**config.mk**
```make
export PLATFORM = ihp-sg13g2
export DESIGN_NAME = gate_pipe_unit_flat
export DESIGN_NICKNAME = d
export VERILOG_FILES = /design/src/rtl/gate_pipe_unit_if.sv /design/src/rtl/gate_pipe_unit.sv /design/src/flat_wrapper.sv
export SDC_FILE = /design/constraint.sdc
export NUM_CORES = 1
export LEC_CHECK = 0
export BUFFER_PORTS_ARGS = -buffer_cell sg13g2_buf_4
export CAP_MARGIN = 25
export CORE_UTILIZATION = 30
export CTS_BUF_LIST = sg13g2_buf_2 sg13g2_buf_4 sg13g2_buf_8
export CTS_CLUSTER_DIAMETER = 40
export DETAILED_ROUTE_END_ITERATION = 6
export PLACE_DENSITY = 0.57
export SKIP_LAST_GASP = 1
export SLEW_MARGIN = 20
export SYNTH_ARGS = -nofsm -noshare
export SYNTH_HDL_FRONTEND = slang
export SYNTH_SLANG_ARGS = --single-unit
export TNS_END_PERCENT = 10
```
**constraint.sdc**
```tcl
create_clock -name clk -period 1.6 [get_ports clk]
set_clock_uncertainty 0.2 [all_clocks]
set_input_delay 0.4 -clock clk [delete_from_list [all_inputs] [get_ports clk]]
set_output_delay 0.4 -clock clk [all_outputs]
set_load 0.01 [all_outputs]
```
**src/rtl/gate_pipe_unit_if.sv**
```systemverilog
// Handshake and data bundle for gate_pipe_unit: operand input side,
// result output side, and the completed-transfer counter.
interface gate_pipe_unit_if #(
    parameter int WIDTH = 8,
    parameter int CNT_W = 16
);
    logic             in_valid;
    logic             in_ready;
    logic [WIDTH-1:0] a;
    logic [WIDTH-1:0] b;
    logic [WIDTH-1:0] c;
    logic [2:0]       op;
    logic             out_valid;
    logic             out_ready;
    logic [WIDTH-1:0] y;
    logic             zero;
    logic [CNT_W-1:0] done_cnt;

    modport master (
        output in_valid, a, b, c, op, out_ready,
        input  in_ready, out_valid, y, zero, done_cnt
    );

    modport slave (
        input  in_valid, a, b, c, op, out_ready,
        output in_ready, out_valid, y, zero, done_cnt
    );
endinterface

```
**src/rtl/gate_pipe_unit.sv**
```systemverilog
// Two-stage bitwise logic pipeline: S1 captures operands and op, S2 holds the
// registered result with a zero flag; valid/ready on both sides.
module gate_pipe_unit #(
    parameter int WIDTH = 8,
    parameter int CNT_W = 16
) (
    input  logic             clk,
    input  logic             rst_n,
    gate_pipe_unit_if.slave  bus
);
    logic [WIDTH-1:0] a_q, a_d;
    logic [WIDTH-1:0] b_q, b_d;
    logic [WIDTH-1:0] c_q, c_d;
    logic [2:0]       op_q, op_d;
    logic             s1_valid_q, s1_valid_d;
    logic [WIDTH-1:0] y_q, y_d;
    logic             zero_q, zero_d;
    logic             out_valid_q, out_valid_d;
    logic [CNT_W-1:0] cnt_q, cnt_d;

    logic             in_ready;
    logic             in_xfer;
    logic             out_xfer;
    logic             s2_load;
    logic [WIDTH-1:0] res;

    // S2 is free when empty or draining this edge; S1 can then always accept.
    assign s2_load  = s1_valid_q && (!out_valid_q || bus.out_ready);
    assign in_ready = !s1_valid_q || !out_valid_q || bus.out_ready;
    assign in_xfer  = bus.in_valid && in_ready;
    assign out_xfer = out_valid_q && bus.out_ready;

    always_comb begin
        res = a_q;
        case (op_q)
            3'd0:    res = a_q & b_q;
            3'd1:    res = a_q | b_q;
            3'd2:    res = a_q ^ b_q;
            3'd3:    res = ~(a_q & b_q);
            3'd4:    res = ~(a_q | b_q);
            3'd5:    res = ~(a_q ^ b_q);
            3'd6:    res = ~((a_q | b_q) ^ c_q);
            default: res = a_q;
        endcase
    end

    always_comb begin
        a_d         = a_q;
        b_d         = b_q;
        c_d         = c_q;
        op_d        = op_q;
        s1_valid_d  = s1_valid_q;
        y_d         = y_q;
        zero_d      = zero_q;
        out_valid_d = out_valid_q;
        cnt_d       = cnt_q;

        if (in_xfer) begin
            a_d        = bus.a;
            b_d        = bus.b;
            c_d        = bus.c;
            op_d       = bus.op;
            s1_valid_d = 1'b1;
        end else if (s2_load) begin
            s1_valid_d = 1'b0;
        end

        if (s2_load) begin
            y_d         = res;
            zero_d      = (res == '0);
            out_valid_d = 1'b1;
        end else if (out_xfer) begin
            out_valid_d = 1'b0;
        end

        if (out_xfer) begin
            cnt_d = cnt_q + CNT_W'(1);
        end
    end

    always_ff @(posedge clk or negedge rst_n) begin
        if (!rst_n) begin
            a_q         <= '0;
            b_q         <= '0;
            c_q         <= '0;
            op_q        <= '0;
            s1_valid_q  <= 1'b0;
            y_q         <= '0;
            zero_q      <= 1'b1;
            out_valid_q <= 1'b0;
            cnt_q       <= '0;
        end else begin
            a_q         <= a_d;
            b_q         <= b_d;
            c_q         <= c_d;
            op_q        <= op_d;
            s1_valid_q  <= s1_valid_d;
            y_q         <= y_d;
            zero_q      <= zero_d;
            out_valid_q <= out_valid_d;
            cnt_q       <= cnt_d;
        end
    end

    assign bus.in_ready  = in_ready;
    assign bus.out_valid = out_valid_q;
    assign bus.y         = y_q;
    assign bus.zero      = zero_q;
    assign bus.done_cnt  = cnt_q;
endmodule
```
**src/flat_wrapper.sv**
```systemverilog
// flat-port wrapper written by rule: the top's interface ports become plain ports
module gate_pipe_unit_flat 
#(
    parameter int WIDTH = 8,
    parameter int CNT_W = 16
)
  (clk, rst_n, bus_in_valid, bus_a, bus_b, bus_c, bus_op, bus_out_ready, bus_in_ready, bus_out_valid, bus_y, bus_zero, bus_done_cnt);
  gate_pipe_unit_if #(.WIDTH(WIDTH), .CNT_W(CNT_W)) bus_i ();
  input  logic clk;
  input  logic rst_n;
  input wire logic [$bits(bus_i.in_valid)-1:0] bus_in_valid;
  input wire logic [$bits(bus_i.a)-1:0] bus_a;
  input wire logic [$bits(bus_i.b)-1:0] bus_b;
  input wire logic [$bits(bus_i.c)-1:0] bus_c;
  input wire logic [$bits(bus_i.op)-1:0] bus_op;
  input wire logic [$bits(bus_i.out_ready)-1:0] bus_out_ready;
  output wire logic [$bits(bus_i.in_ready)-1:0] bus_in_ready;
  output wire logic [$bits(bus_i.out_valid)-1:0] bus_out_valid;
  output wire logic [$bits(bus_i.y)-1:0] bus_y;
  output wire logic [$bits(bus_i.zero)-1:0] bus_zero;
  output wire logic [$bits(bus_i.done_cnt)-1:0] bus_done_cnt;
  assign bus_i.in_valid = bus_in_valid;
  assign bus_i.a = bus_a;
  assign bus_i.b = bus_b;
  assign bus_i.c = bus_c;
  assign bus_i.op = bus_op;
  assign bus_i.out_ready = bus_out_ready;
  assign bus_in_ready = bus_i.in_ready;
  assign bus_out_valid = bus_i.out_valid;
  assign bus_y = bus_i.y;
  assign bus_zero = bus_i.zero;
  assign bus_done_cnt = bus_i.done_cnt;
  gate_pipe_unit #(.WIDTH(WIDTH), .CNT_W(CNT_W)) u_core (.clk(clk), .rst_n(rst_n), .bus(bus_i));
endmodule
```
* Word-level counts from Yosys, hierarchy flattened *
Index checks and enable logic that the tools add are counted.

cells by class
  multiplexer cells = 5
  equal/unequal tests = 6
  bitwise logic cells = 8
  add/sub/neg operators = 1
  reductions and logical operators = 12

operators with widths
  operator                                                                count
  8-bit case mux with 7 select lines                                      1
  8-bit inverter                                                          4
  16-bit by 1-bit adder with 16-bit output (second input constant)        1
  8-bit XOR                                                               2
  3-bit equality test (second input constant)                             3
  8-bit AND                                                               1
  8-bit logical NOT                                                       1
  8-bit OR                                                                1
  3-bit by 2-bit equality test with 1-bit output (second input constant)  2
  1-bit two-way mux                                                       4
  2-bit nonzero test                                                      2
  3-bit by 1-bit equality test with 1-bit output (second input constant)  1
  1-bit logical AND                                                       3
  3-bit logical NOT                                                       1
  1-bit logical OR                                                        3
  1-bit logical NOT                                                       2

word-level totals
  output and inout bits = 27
  word-level logic and storage cells = 41
  flip-flop bits (word level) = 54

* Logic depth before layout (Yosys ltp) *
Gate-level depths: netlist of the first run.

  word-level depth = 5
  gate-level depth with buffers = 9
  depth with buffers taken out = 7

* Least setup slack after synthesis of the first run *
OpenSTA, ideal clock, no wires.

  path type = input-to-reg
  start = input bus_out_ready
  end = register u_core.cnt_q[15], in the netlist u_core.bus.done_cnt[15]
  cell stages on the path = 7
  path slack = -0.147 ns
  path buffers = 0
  data arrival time = 1.424 ns
  path through = nand4_1 -> nor4_2 -> and3_1 -> and2_2 -> and2_2 -> nand3_1 -> xnor2_1

on the way
  longest elaborated chain between the ends = 1

RTL lines
  what                    RTL line               source
  start: declaration      flat_wrapper.sv:16     input wire logic [$bits(bus_i.out_ready)-1:0] bus_out_ready;
  1-bit logical AND       gate_pipe_unit.sv:31   assign out_xfer = out_valid_q && bus.out_ready;
  end signal: assignment  gate_pipe_unit.sv:101  cnt_q <= cnt_d;
  end: declaration        gate_pipe_unit.sv:19   logic [CNT_W-1:0] cnt_q, cnt_d;

No other way between the ends.
A chain may end at the register's enable or synchronous reset.

* Final worst setup path of the first run *
  start = register u_core.op_q[2]
  end = register u_core.zero_q, in the netlist u_core.bus.zero

on the way
  longest elaborated chain between the ends = 3
  elaborated cells on any way between the ends = 9

RTL lines
  what                                               RTL line              source
  start: declaration                                 gate_pipe_unit.sv:14  logic [2:0] op_q, op_d;
  start signal: assignment                           gate_pipe_unit.sv:96  op_q <= op_d;
  3-bit equality test, or another cell as far along  gate_pipe_unit.sv:35  case (op_q)
  8-bit case mux with 7 select lines (*)             gate_pipe_unit.sv:35
  8-bit logical NOT (*)                              gate_pipe_unit.sv:70  zero_d = (res == '0);
  end signal: assignment                             gate_pipe_unit.sv:99  zero_q <= zero_d;
  end: declaration                                   gate_pipe_unit.sv:17  logic zero_q, zero_d;

Mark *: on every way between the ends. The rest lies on a longest branch, timed or not.

==> reports/metrics.csv, run 1 <==
stage,metric,value,unit
synthesis,Avg Inst Size Synth,18.92,um^2
final_layout,number of diodes,0,
clock_network,CTS tree,built,
route,total vias in the final route,2236,
synthesis,Synthesis Warnings,1,
final_layout,share of layout cells above drive strength 1,23.18,%
synthesis,synthesized cell area,5013,um^2
worst_setup_path,Crit path max-delay family,simple AND/OR/NAND/NOR gates,
global_routing,GR Overflow Total,0,
clock_network,Worst-path clk slew,50,ps
timing,Tmin final,1479,ps
timing,FMAX,676.2,MHz
pwr,VDD IR max,5.223,mV
worst_setup_path,Worst path slowest cell,dfrbpq_2,
run,max-capacitance violation count,0,
route,post-DR wirelength/cell,24.32,um
placement,pre-CTS setup slack,-96.88,ps
placement,I/O Buffers,57,
floorplan,die area,26980,um^2
timing,Max Transition Viols Final,0,
placement,Routability Congestion,0.4803,
global_routing,largest net degree at the start of global routing,9,
pwr,Static Leakage,634.6,nW
final_layout,area grow syn2layout,29.17,%
clock_network,Worst-Skew Late Latency,230,ps
timing,final worst slack,121.2,ps
route,initial DRC count,84,
route,# DRC,0,
synthesis,"Primary FF master, synth",dfrbpq_1,
pwr,P per Cell Area,581.2,nW/um^2
worst_setup_path,reg2reg start,u_core.op_q[2]$_DFFE_PN0P_,
clock_network,H-tree level count,3,
final_layout,multi-input logic area,2257,um^2
worst_setup_path,element type at the critical path end,flip-flop,
global_routing,first-pass GRT wire length,14930,um
worst_setup_path,CP required,1510,ps
synthesis,syn nets,296,
clock_network,clock root buffer,buf_4,
min_path,Hold Path Class,reg2reg,
floorplan,Starting Density,31.24,%
worst_setup_path,RR Endpoint,u_core.bus.zero$_DFFE_PN1P_,
clock_network,CTS Hold Bufs,0,
min_path,Min-Delay Endpoint,u_core.bus.zero$_DFFE_PN1P_,
floorplan,# Taps,0,
global_routing,initial antenna violation count,0,
worst_setup_path,Crit path largest cell delay,210,ps
pwr,Tot Pwr,0.003764,W
final_layout,FILL cells,1018,
timing,max-fanout violation count,0,
worst_setup_path,CP cell instances,"inv_1, buf_2, buf_8, or3_1, nand4_1, a221oi_1, or2_1, nor4_1, o21ai_1",
placement,hpwl dp,7403,um
worst_setup_path,crit-path max FO,8,
clock_network,worst-case clock buffer depth,2,
timing,unrepaired setup endpoints after global routing,yes,
worst_setup_path,CP startpoint kind,flip-flop,
final_layout,Register Area,2649,um^2
timing,Fin. Hold Viols,0,
global_routing,vias in the first global route,2299,
timing,Slew headroom,91.11,%
synthesis,instance count of the mapped netlist,265,
route,TritonRoute pass-1 iters,4,
floorplan,die height,164.3,um
timing,fin crit share,92.43,%
timing,final setup violation count,0,
final_layout,Final nets,415,
worst_setup_path,worst reg-to-reg path cell count,9,
final_layout,"commonest non-fill, non-tap cell in the layout",buf_4,
synthesis,post-synthesis sequential element count,54,
synthesis,sequential share of the synthesized area,52.77,%
min_path,worst hold stages,2,
global_routing,gr usage total,4.960,%
floorplan,core area,16050,um^2
clock_network,CTS Sinks,54,
min_path,Hold Startpoint,u_core.bus.zero$_DFFE_PN1P_,
route,WL final,9339,um
worst_setup_path,Setup Crit Path Kind,reg2reg,
route,Antenna Violating Nets Remaining,0,
route,DR vias/cell,5.823,
floorplan,Die Wd,164.3,um
clock_network,Num CTS Buffers,9,
floorplan,Top Ports,58,
worst_setup_path,Critical Path AT,1390,ps
floorplan,Row Count,33,
run_status,status,"complete, no violations",
timing,Worst-Margin Slew,222.9,ps
synthesis,Yosys cell types,26,
worst_setup_path,"setup slack, reg-to-reg",120,ps
worst_setup_path,CP bufs+invs,3,
final_layout,"commonest cells after routing, fill and taps aside","69 x buf_4, 52 x dfrbpq_1, 48 x buf_1, 35 x mux2_1, 24 x nor2_1",
==> cell type report <==
type                            instances  share of cell area [%]
Inverter                                5                  0.4203
Timing Repair Buffer                  120                   21.63
Clock inverter                          2                  0.1681
Clock buffer                            9                   2.017
Multi-Input combinational cell        194                   34.86
Sequential cell                        54                   40.91
==> registers in the layout, summed over array words and instances (netlist names) <==
register              count
u_core.c_q                8
u_core.a_q                8
u_core.s1_valid_q         1
u_core.bus.y              8
u_core.op_q               3
u_core.b_q                8
u_core.bus.out_valid      1
u_core.bus.zero           1
u_core.bus.done_cnt      16
==> kinds of logic after synthesis <==
| kind of cell | after synthesis | share of synthesized area (%) |
|---|---|---|
| muxes | 35 | 12.67 |
| and+or+nand+nor | 100 | 18.06 |
| buffers and inverters | 17 | 2.353 |
| AOI/OAI and AO/OA | 35 | 7.202 |
| DFF | 54 | 52.77 |
| xor gates and xnor gates | 24 | 6.949 |
==> worst max path at each step <==
stage	start	end	slack, ps	cells after the start
floorplan	bus_out_ready	u_core.bus.done_cnt[15]$_DFFE_PN0P_	-100	7
global placement	bus_out_ready	u_core.bus.done_cnt[15]$_DFFE_PN0P_	-90	8
detailed placement	bus_out_ready	u_core.bus.done_cnt[15]$_DFFE_PN0P_	-100	8
CTS	u_core.op_q[2]$_DFFE_PN0P_	u_core.bus.zero$_DFFE_PN1P_	7	6
global route	u_core.op_q[2]$_DFFE_PN0P_	u_core.bus.zero$_DFFE_PN1P_	-6	9
finish	u_core.op_q[2]$_DFFE_PN0P_	u_core.bus.zero$_DFFE_PN1P_	120	9
==> per-layer routing <==
metal | routed length, um | global-route usage (%)
Metal2 | 5001 | 12.29
Metal3 | 4160 | 7.986
Metal4 | 178 | 0
Metal5 | 0 | 0
==> synthesized netlist by cell type, types with 3 or more instances <==
master	count	area (um^2)
nor2_1	25	181.4
xnor2_1	11	159.7
a21oi_1	10	90.72
mux2_1	35	635.0
or3_1	6	76.20
inv_1	5	27.22
a221oi_1	8	116.1
xor2_1	13	188.7
nor3_1	11	99.79
nand2_1	15	108.9
o21ai_1	17	154.2
dfrbpq_1	54	2645
nand3_1	21	190.5
buf_1	10	72.58
nand2b_1	3	27.22
nand4_1	9	97.98
==> stage by stage <==
stage / cell area (um^2) / instances / util (%) / TNS [ps] / hold slack, ps
floorplan: 5013 / 265 / - / -158.4 / 62.52
global placement: 6240 / 365 / 38.89 / -205.8 / 78.91
detailed placement: 6240 / 365 / 38.89 / -211.1 / 78.54
CTS: 6381 / 376 / 39.77 / 0 / 92.42
global route: 6476 / 384 / 40.36 / -6.201 / 96.04
finish: 6476 / 384 / 40.36 / 0 / 90.16
==> timing repair <==
action,4_1_cts,5_1_grt
endpoints found under the setup margin,0,4
setup buffers,0,8
gates resized for setup,0,7
==> worst reg2reg max path, stage delays in order (launching register included) <==
cell      delay [ps]
dfrbpq_2         210
inv_1             60
buf_2            130
buf_8            100
or3_1             80
nand4_1          130
a221oi_1         190
or2_1            130
nor4_1            40
o21ai_1           80
==> power breakdown <==
| group | internal, W | switching, W | total [W] |
|---|---|---|---|
| clock network | 0.000211 | 0.000275 | 0.000487 |
| registers | 0.00217 | 0.000161 | 0.00233 |
| logic | 0.000551 | 0.000399 | 0.000950 |
Note: power is estimated with default switching activity, not from simulation.
==> inputs of run 2 (changes only) <==
CORE_MARGIN = 18   (was unset)
PLACE_DENSITY = 0.55   (was 0.57)
SLEW_MARGIN = unset   (was 20)
clock period = 1.75 ns   (was 1.6 ns; I/O delays follow)
==> run 2 against run 1 <==
Non-clock buffer count down 26; first-iteration DRC count is 39% higher; clock power is 5.7% lower; critical endpoint unchanged.
==> reports/metrics.csv, run 2 (synthesized netlist as in run 1, its figures left out) <==
stage,metric,value,unit,change
pwr,register share of total power,63.4,%,+1.6 points
floorplan,die height,165.3,um,+0.61%
placement,pre-CTS setup slack,13.20,ps,+110.1 ps
clock_network,Worst-path clk slew,50,ps,about the same
final_layout,area grow syn2layout,23.38,%,
timing,Max Transition Viols Final,0,,unchanged
min_path,Hold Path Class,reg2reg,,
final_layout,final instance area,6185,um^2,-4.5%
clock_network,H-tree level count,3,,unchanged
global_routing,vias in the first global route,2311,,+0.52%
pwr,Clk pwr share,13.6,%,+0.7 points
floorplan,Starting Density,31.24,%,unchanged
global_routing,largest net degree at the start of global routing,9,,unchanged
worst_setup_path,Setup Crit Path Kind,reg2reg,,
timing,Worst-Margin Slew,237.1,ps,+14.20 ps
clock_network,Num CTS Buffers,9,,unchanged
route,TritonRoute pass-1 iters,4,,unchanged
clock_network,# resized after CTS,0,,unchanged
worst_setup_path,Critical Path AT,1520,ps,+130 ps
timing,Slew headroom,90.54,%,-0.57 points
worst_setup_path,CP bufs+invs,2,,-1
pwr,P per Cell Area,545.5,nW/um^2,-6.1%
route,DR vias/cell,6.081,,+4.4%
final_layout,Final nets,389,,-6.3%
pwr,Combinational Power Share,23.0,%,-2.2 points
clock_network,CTS Hold Bufs,0,,unchanged
worst_setup_path,element type at the critical path end,flip-flop,,
final_layout,final core occ,38.55,%,-1.8 points
floorplan,Row Count,33,,unchanged
final_layout,"commonest cells after routing, fill and taps aside","68 x buf_4, 54 x dfrbpq_1, 35 x mux2_1, 29 x buf_1, 25 x nor2_1",,
route,total vias in the final route,2177,,-2.6%
timing,unrepaired setup endpoints after global routing,no,,
placement,hpwl dp,7508,um,+1.4%
placement,I/O Buffers,57,,unchanged
floorplan,core area,16050,um^2,unchanged
timing,max-fanout violation count,0,,unchanged
clock_network,worst-case clock buffer depth,2,,unchanged
worst_setup_path,crit-path max FO,6,,-2
placement,placed cells,347,,-4.9%
global_routing,initial antenna violation count,0,,unchanged
timing,final worst slack,140.6,ps,+19.42 ps
route,post-DR wirelength/cell,26.44,um,+8.7%
worst_setup_path,CP startpoint kind,flip-flop,,
route,# DRC,0,,unchanged
floorplan,# Taps,0,,unchanged
floorplan,Die Wd,165.3,um,+0.61%
timing,Fin. Hold Viols,0,,unchanged
route,initial DRC count,117,,+39%
timing,FMAX,621.3,MHz,-8.1%
clock_network,CTS tree,built,,
pwr,internal power,0.002613,W,-11%
worst_setup_path,CP required,1660,ps,+150 ps
worst_setup_path,Worst path slowest cell,dfrbpq_1,,
pwr,switching share of power,22.55,%,+0.34 points
global_routing,GR Overflow Total,0,,unchanged
final_layout,post-route non-filler standard cell count,358,,-6.8%
final_layout,share of layout cells above drive strength 1,21.79,%,-1.4 points
floorplan,Top Ports,58,,unchanged
global_routing,first-pass GRT wire length,14990,um,+0.44%
placement,Routability Congestion,0.4700,,-2.1%
run_status,status,"complete, no violations",,
final_layout,number of diodes,0,,unchanged
timing,Tmin final,1609,ps,+130.6 ps
timing,Setup TNS,0,ps,unchanged
clock_network,CTS Sinks,54,,unchanged
placement,DP Area,6044,um^2,-3.1%
worst_setup_path,Crit path max-delay family,compound AO/OA/AOI/OAI gates,,
clock_network,clock root buffer,buf_4,,
route,Antenna Violating Nets Remaining,0,,unchanged
clock_network,Worst-Skew Late Latency,240,ps,about the same
pwr,sw power,0.0007610,W,-9.0%
worst_setup_path,CP cell instances,"buf_1, buf_1, a21oi_1, o21ai_1, nand4_1, a221oi_1, or2_1, nor4_1, o21ai_1",,
worst_setup_path,crit path launch,u_core.op_q[1]$_DFFE_PN0P_,,
pwr,VDD IR max,7.703,mV,+47%
run,max-capacitance violation count,0,,unchanged
worst_setup_path,reg2reg start,u_core.op_q[1]$_DFFE_PN0P_,,
clock_network,setup repair bufs after CTS,0,,unchanged
floorplan,die area,27310,um^2,+1.2%
route,WL final,9465,um,+1.3%
pwr,Static Leakage,647.6,nW,+2.1%
timing,fin crit share,91.97,%,-0.46 points
min_path,Hold Startpoint,u_core.bus.done_cnt[15]$_DFFE_PN0P_,,
worst_setup_path,Crit path largest cell delay,230,ps,+20 ps
global_routing,gr usage total,4.936,%,-0.025 points
timing,final setup violation count,0,,unchanged
final_layout,max reg flops,16,,unchanged
final_layout,"commonest non-fill, non-tap cell in the layout",buf_4,,
[run 2: area by class of cell]
cell class	instances	area [um^2]
flip-flops and latches	54	2645
fillers	1029	9861
repair buffers	94	1121
clock inverters	2	10.89
inverters	5	27.22
multi-input cells	194	2250
clock buffers	9	130.6
[run 2: final timing paths]
kind | end | slack [ps] | cells past startpoint
min in group asynchronous | u_core.bus.y[6]$_DFFE_PN0P_ | 210 | 1
setup reg to reg | u_core.bus.zero$_DFFE_PN1P_ | 140 | 9
hold / removal | u_core.bus.done_cnt[15]$_DFFE_PN0P_ | 90 | 1
max in group asynchronous | u_core.bus.done_cnt[9]$_DFFE_PN0P_ | 730 | 3
hold reg to reg | u_core.bus.done_cnt[15]$_DFFE_PN0P_ | 90 | 1
setup / recovery | u_core.bus.zero$_DFFE_PN1P_ | 140 | 9
[run 2: worst register-to-register path, stage delays in order, from the launching register on]
cell and delay [ps]:
dfrbpq_1 230, buf_1 160, buf_1 140, a21oi_1 50
o21ai_1 100, nand4_1 100, a221oi_1 220, or2_1 150
nor4_1 50, o21ai_1 90
[run 2: power by group through the flow]
| stage | logic (W) | registers, W | clock network (W) |
|---|---|---|---|
| floorplan | 0.000401 | 0.00214 | 0 |
| global placement | 0.000780 | 0.00216 | 0 |
| detailed placement | 0.000788 | 0.00217 | 0 |
| CTS | 0.000791 | 0.00214 | 0.000478 |
| global route | 0.000865 | 0.00217 | 0.000515 |
| finish | 0.000776 | 0.00214 | 0.000459 |
[run 2: layer usage]
| metal | track usage (%) | wire (um) | vias to the layer above |
|---|---|---|---|
| Metal3 | 8.320 | 4510 | 33 |
| Metal1 | - | - | 1180 |
| Metal5 | 0 | 0 | - |
| Metal4 | 0.06713 | 152 | 0 |
| Metal2 | 11.71 | 4802 | 964 |
[run 2: stage by stage]
step                total power (W)  hold WS, ps
floorplan                  0.002546        62.52
global placement           0.002941        78.03
detailed placement         0.002954        78.25
CTS                        0.003414        93.22
global route               0.003551        108.5
finish                     0.003374        87.17
==> inputs of run 3 (changes only) <==
CELL_PAD_IN_SITES_DETAIL_PLACEMENT = 1   (was unset)
CELL_PAD_IN_SITES_GLOBAL_PLACEMENT = 1   (was unset)
PLACE_DENSITY = 0.64   (was 0.55)
==> run 3 against run 2 <==
Clock power is 2% higher; cell area is 0.56% higher; combinational power is 3.6% higher; worst hold slack better by 5.9 ps; worst setup slack worse by 6.6 ps; largest power group unchanged.
==> reports/metrics.csv, run 3 (synthesized netlist as in run 1, its figures left out) <==
stage,metric,value,unit,change
run_status,status,"complete, no violations",,
min_path,Hold Startpoint,u_core.bus.done_cnt[15]$_DFFE_PN0P_,,
timing,fin crit share,92.34,%,+0.38 points
floorplan,core area,16050,um^2,unchanged
placement,placed cells,346,,-0.29%
clock_network,CTS Hold Bufs,0,,unchanged
global_routing,first-pass GRT wire length,15740,um,+5.0%
global_routing,Metal2 Track Usage GR,12.74,%,+1.0 points
clock_network,worst-case clock buffer depth,2,,unchanged
placement,hpwl dp,7692,um,+2.5%
floorplan,die area,27310,um^2,unchanged
final_layout,share of layout cells above drive strength 1,23.74,%,+2.0 points
clock_network,CTS tree,built,,
clock_network,clock root buffer,buf_4,,
final_layout,area grow syn2layout,24.07,%,
pwr,VDD IR max,7.411,mV,-3.8%
run,max-capacitance violation count,0,,unchanged
floorplan,# Taps,0,,unchanged
global_routing,gr usage total,5.157,%,+0.22 points
global_routing,Metal3 Usage GRT,8.359,%,+0.039 points
timing,Fin. Hold Viols,0,,unchanged
worst_setup_path,CP required,1660,ps,about the same
route,DR vias/cell,6.123,,+0.69%
final_layout,max reg flops,16,,unchanged
worst_setup_path,Setup Crit Path Kind,reg2reg,,
worst_setup_path,worst reg-to-reg path cell count,9,,unchanged
placement,I/O Buffers,57,,unchanged
final_layout,"commonest cells after routing, fill and taps aside","69 x buf_4, 54 x dfrbpq_1, 35 x mux2_1, 25 x nor2_1, 24 x buf_1",,
global_routing,GR Overflow Total,0,,unchanged
timing,unrepaired setup endpoints after global routing,no,,
min_path,Hold Path Class,reg2reg,,
global_routing,initial antenna violation count,0,,unchanged
clock_network,CTS Sinks,54,,unchanged
timing,Worst-Margin Slew,246.7,ps,+9.559 ps
placement,Routability Congestion,0.4962,,+5.6%
placement,pre-CTS setup slack,-13.37,ps,-26.57 ps
final_layout,post-route non-filler standard cell count,358,,unchanged
route,# DRC,0,,unchanged
route,Antenna Violating Nets Remaining,0,,unchanged
min_path,Min-Delay Endpoint,u_core.bus.done_cnt[15]$_DFFE_PN0P_,,
final_layout,number of diodes,0,,unchanged
final_layout,"commonest non-fill, non-tap cell in the layout",buf_4,,
route,post-DR wirelength/cell,27.45,um,+3.8%
worst_setup_path,CP startpoint kind,flip-flop,,
global_routing,vias in the first global route,2417,,+4.6%
timing,Tmin final,1616,ps,+6.609 ps
timing,Max Transition Viols Final,0,,unchanged
worst_setup_path,RR Endpoint,u_core.bus.zero$_DFFE_PN1P_,,
timing,max-fanout violation count,0,,unchanged
route,WL final,9827,um,+3.8%
worst_setup_path,element type at the critical path end,flip-flop,,
floorplan,Row Count,33,,unchanged
worst_setup_path,reg2reg start,u_core.op_q[2]$_DFFE_PN0P_,,
timing,final setup violation count,0,,unchanged
timing,final worst slack,134.0,ps,-6.609 ps
placement,DP Area,6066,um^2,+0.36%
clock_network,H-tree level count,3,,unchanged
final_layout,final instance area,6220,um^2,+0.56%
global_routing,"Most Used Layer, Global Route",Metal2,,
pwr,P per Cell Area,548.3,nW/um^2,+0.51%
clock_network,Worst-path clk slew,50,ps,about the same
final_layout,Final nets,389,,unchanged
worst_setup_path,Critical Path AT,1530,ps,about the same
floorplan,Starting Density,31.24,%,unchanged
pwr,Tot Pwr,0.003410,W,+1.1%
floorplan,die height,165.3,um,unchanged
global_routing,Metal4 Resource Use GR,0,%,-0.067 points
route,total vias in the final route,2192,,+0.69%
worst_setup_path,crit-path max FO,8,,+2
global_routing,largest net degree at the start of global routing,9,,unchanged
floorplan,Top Ports,58,,unchanged
min_path,worst hold stages,1,,unchanged
floorplan,Die Wd,165.3,um,unchanged
timing,FMAX,618.8,MHz,-0.41%
clock_network,Worst-Skew Late Latency,240,ps,about the same
pwr,Static Leakage,624.3,nW,-3.6%
clock_network,Num CTS Buffers,9,,unchanged
timing,Hold WS,93.04,ps,+5.871 ps
timing,Slew headroom,90.16,%,-0.38 points
route,TritonRoute pass-1 iters,4,,unchanged
worst_setup_path,"setup slack, reg-to-reg",130,ps,about the same
route,initial DRC count,83,,-29%
## run 3: worst max-delay path by stage
stage,to,startpoint,slack [ps],cells past startpoint
3_5_place_dp,u_core.bus.done_cnt[15]$_DFFE_PN0P_,bus_out_ready,-10,8
3_3_place_gp,u_core.bus.done_cnt[15]$_DFFE_PN0P_,bus_out_ready,-6,8
4_1_cts,u_core.bus.zero$_DFFE_PN1P_,u_core.op_q[2]$_DFFE_PN0P_,40,9
5_1_grt,u_core.bus.zero$_DFFE_PN1P_,u_core.op_q[2]$_DFFE_PN0P_,4,9
2_1_floorplan,u_core.bus.done_cnt[15]$_DFFE_PN0P_,bus_out_ready,6,7
6_report,u_core.bus.zero$_DFFE_PN1P_,u_core.op_q[2]$_DFFE_PN0P_,130,9
## run 3: stage by stage
stage          utilization (%)  setup TNS (ps)
2_1_floorplan                -               0
3_3_place_gp             37.80          -6.209
6_report                 38.76               0
4_1_cts                  38.68               0
5_1_grt                  38.76               0
3_5_place_dp             37.80          -13.37
## run 3: timing repair
item | in CTS | in global routing
setup endpoints to repair | 0 | 1
gates resized for setup | 0 | 2
setup buffers | 0 | 1
## run 3: critical path: stages (launching register included)
cell and delay (ps):
dfrbpq_1 260, inv_2 90, buf_2 140, buf_8 100, or3_1 80, nand4_1 130
a221oi_1 240, or2_1 130, nor4_1 40, o21ai_1 80
## run 3: layout make-up
class	instances	area [um^2]
inverters	5	29.03
repair buffers	94	1150
flip-flops and latches	54	2645
fillers	1098	9827
multi-input cells	194	2253
clock inverters	2	10.89
clock buffers	9	130.6
## run 3: report_power, final
group | internal (W) | switching [W] | total, W
Combinational | 0.000454 | 0.000350 | 0.000804
Sequential | 0.00198 | 0.000164 | 0.00214
Clock | 0.000194 | 0.000272 | 0.000466
Total | 0.00262 | 0.000785 | 0.00341
## run 3: routing by layer
metal | wire length, um | vias to the layer above
Metal2 | 5124 | 990
Metal3 | 4549 | 23
Metal4 | 128 | 2
Metal5 | 24 | -
Metal1 | - | 1177
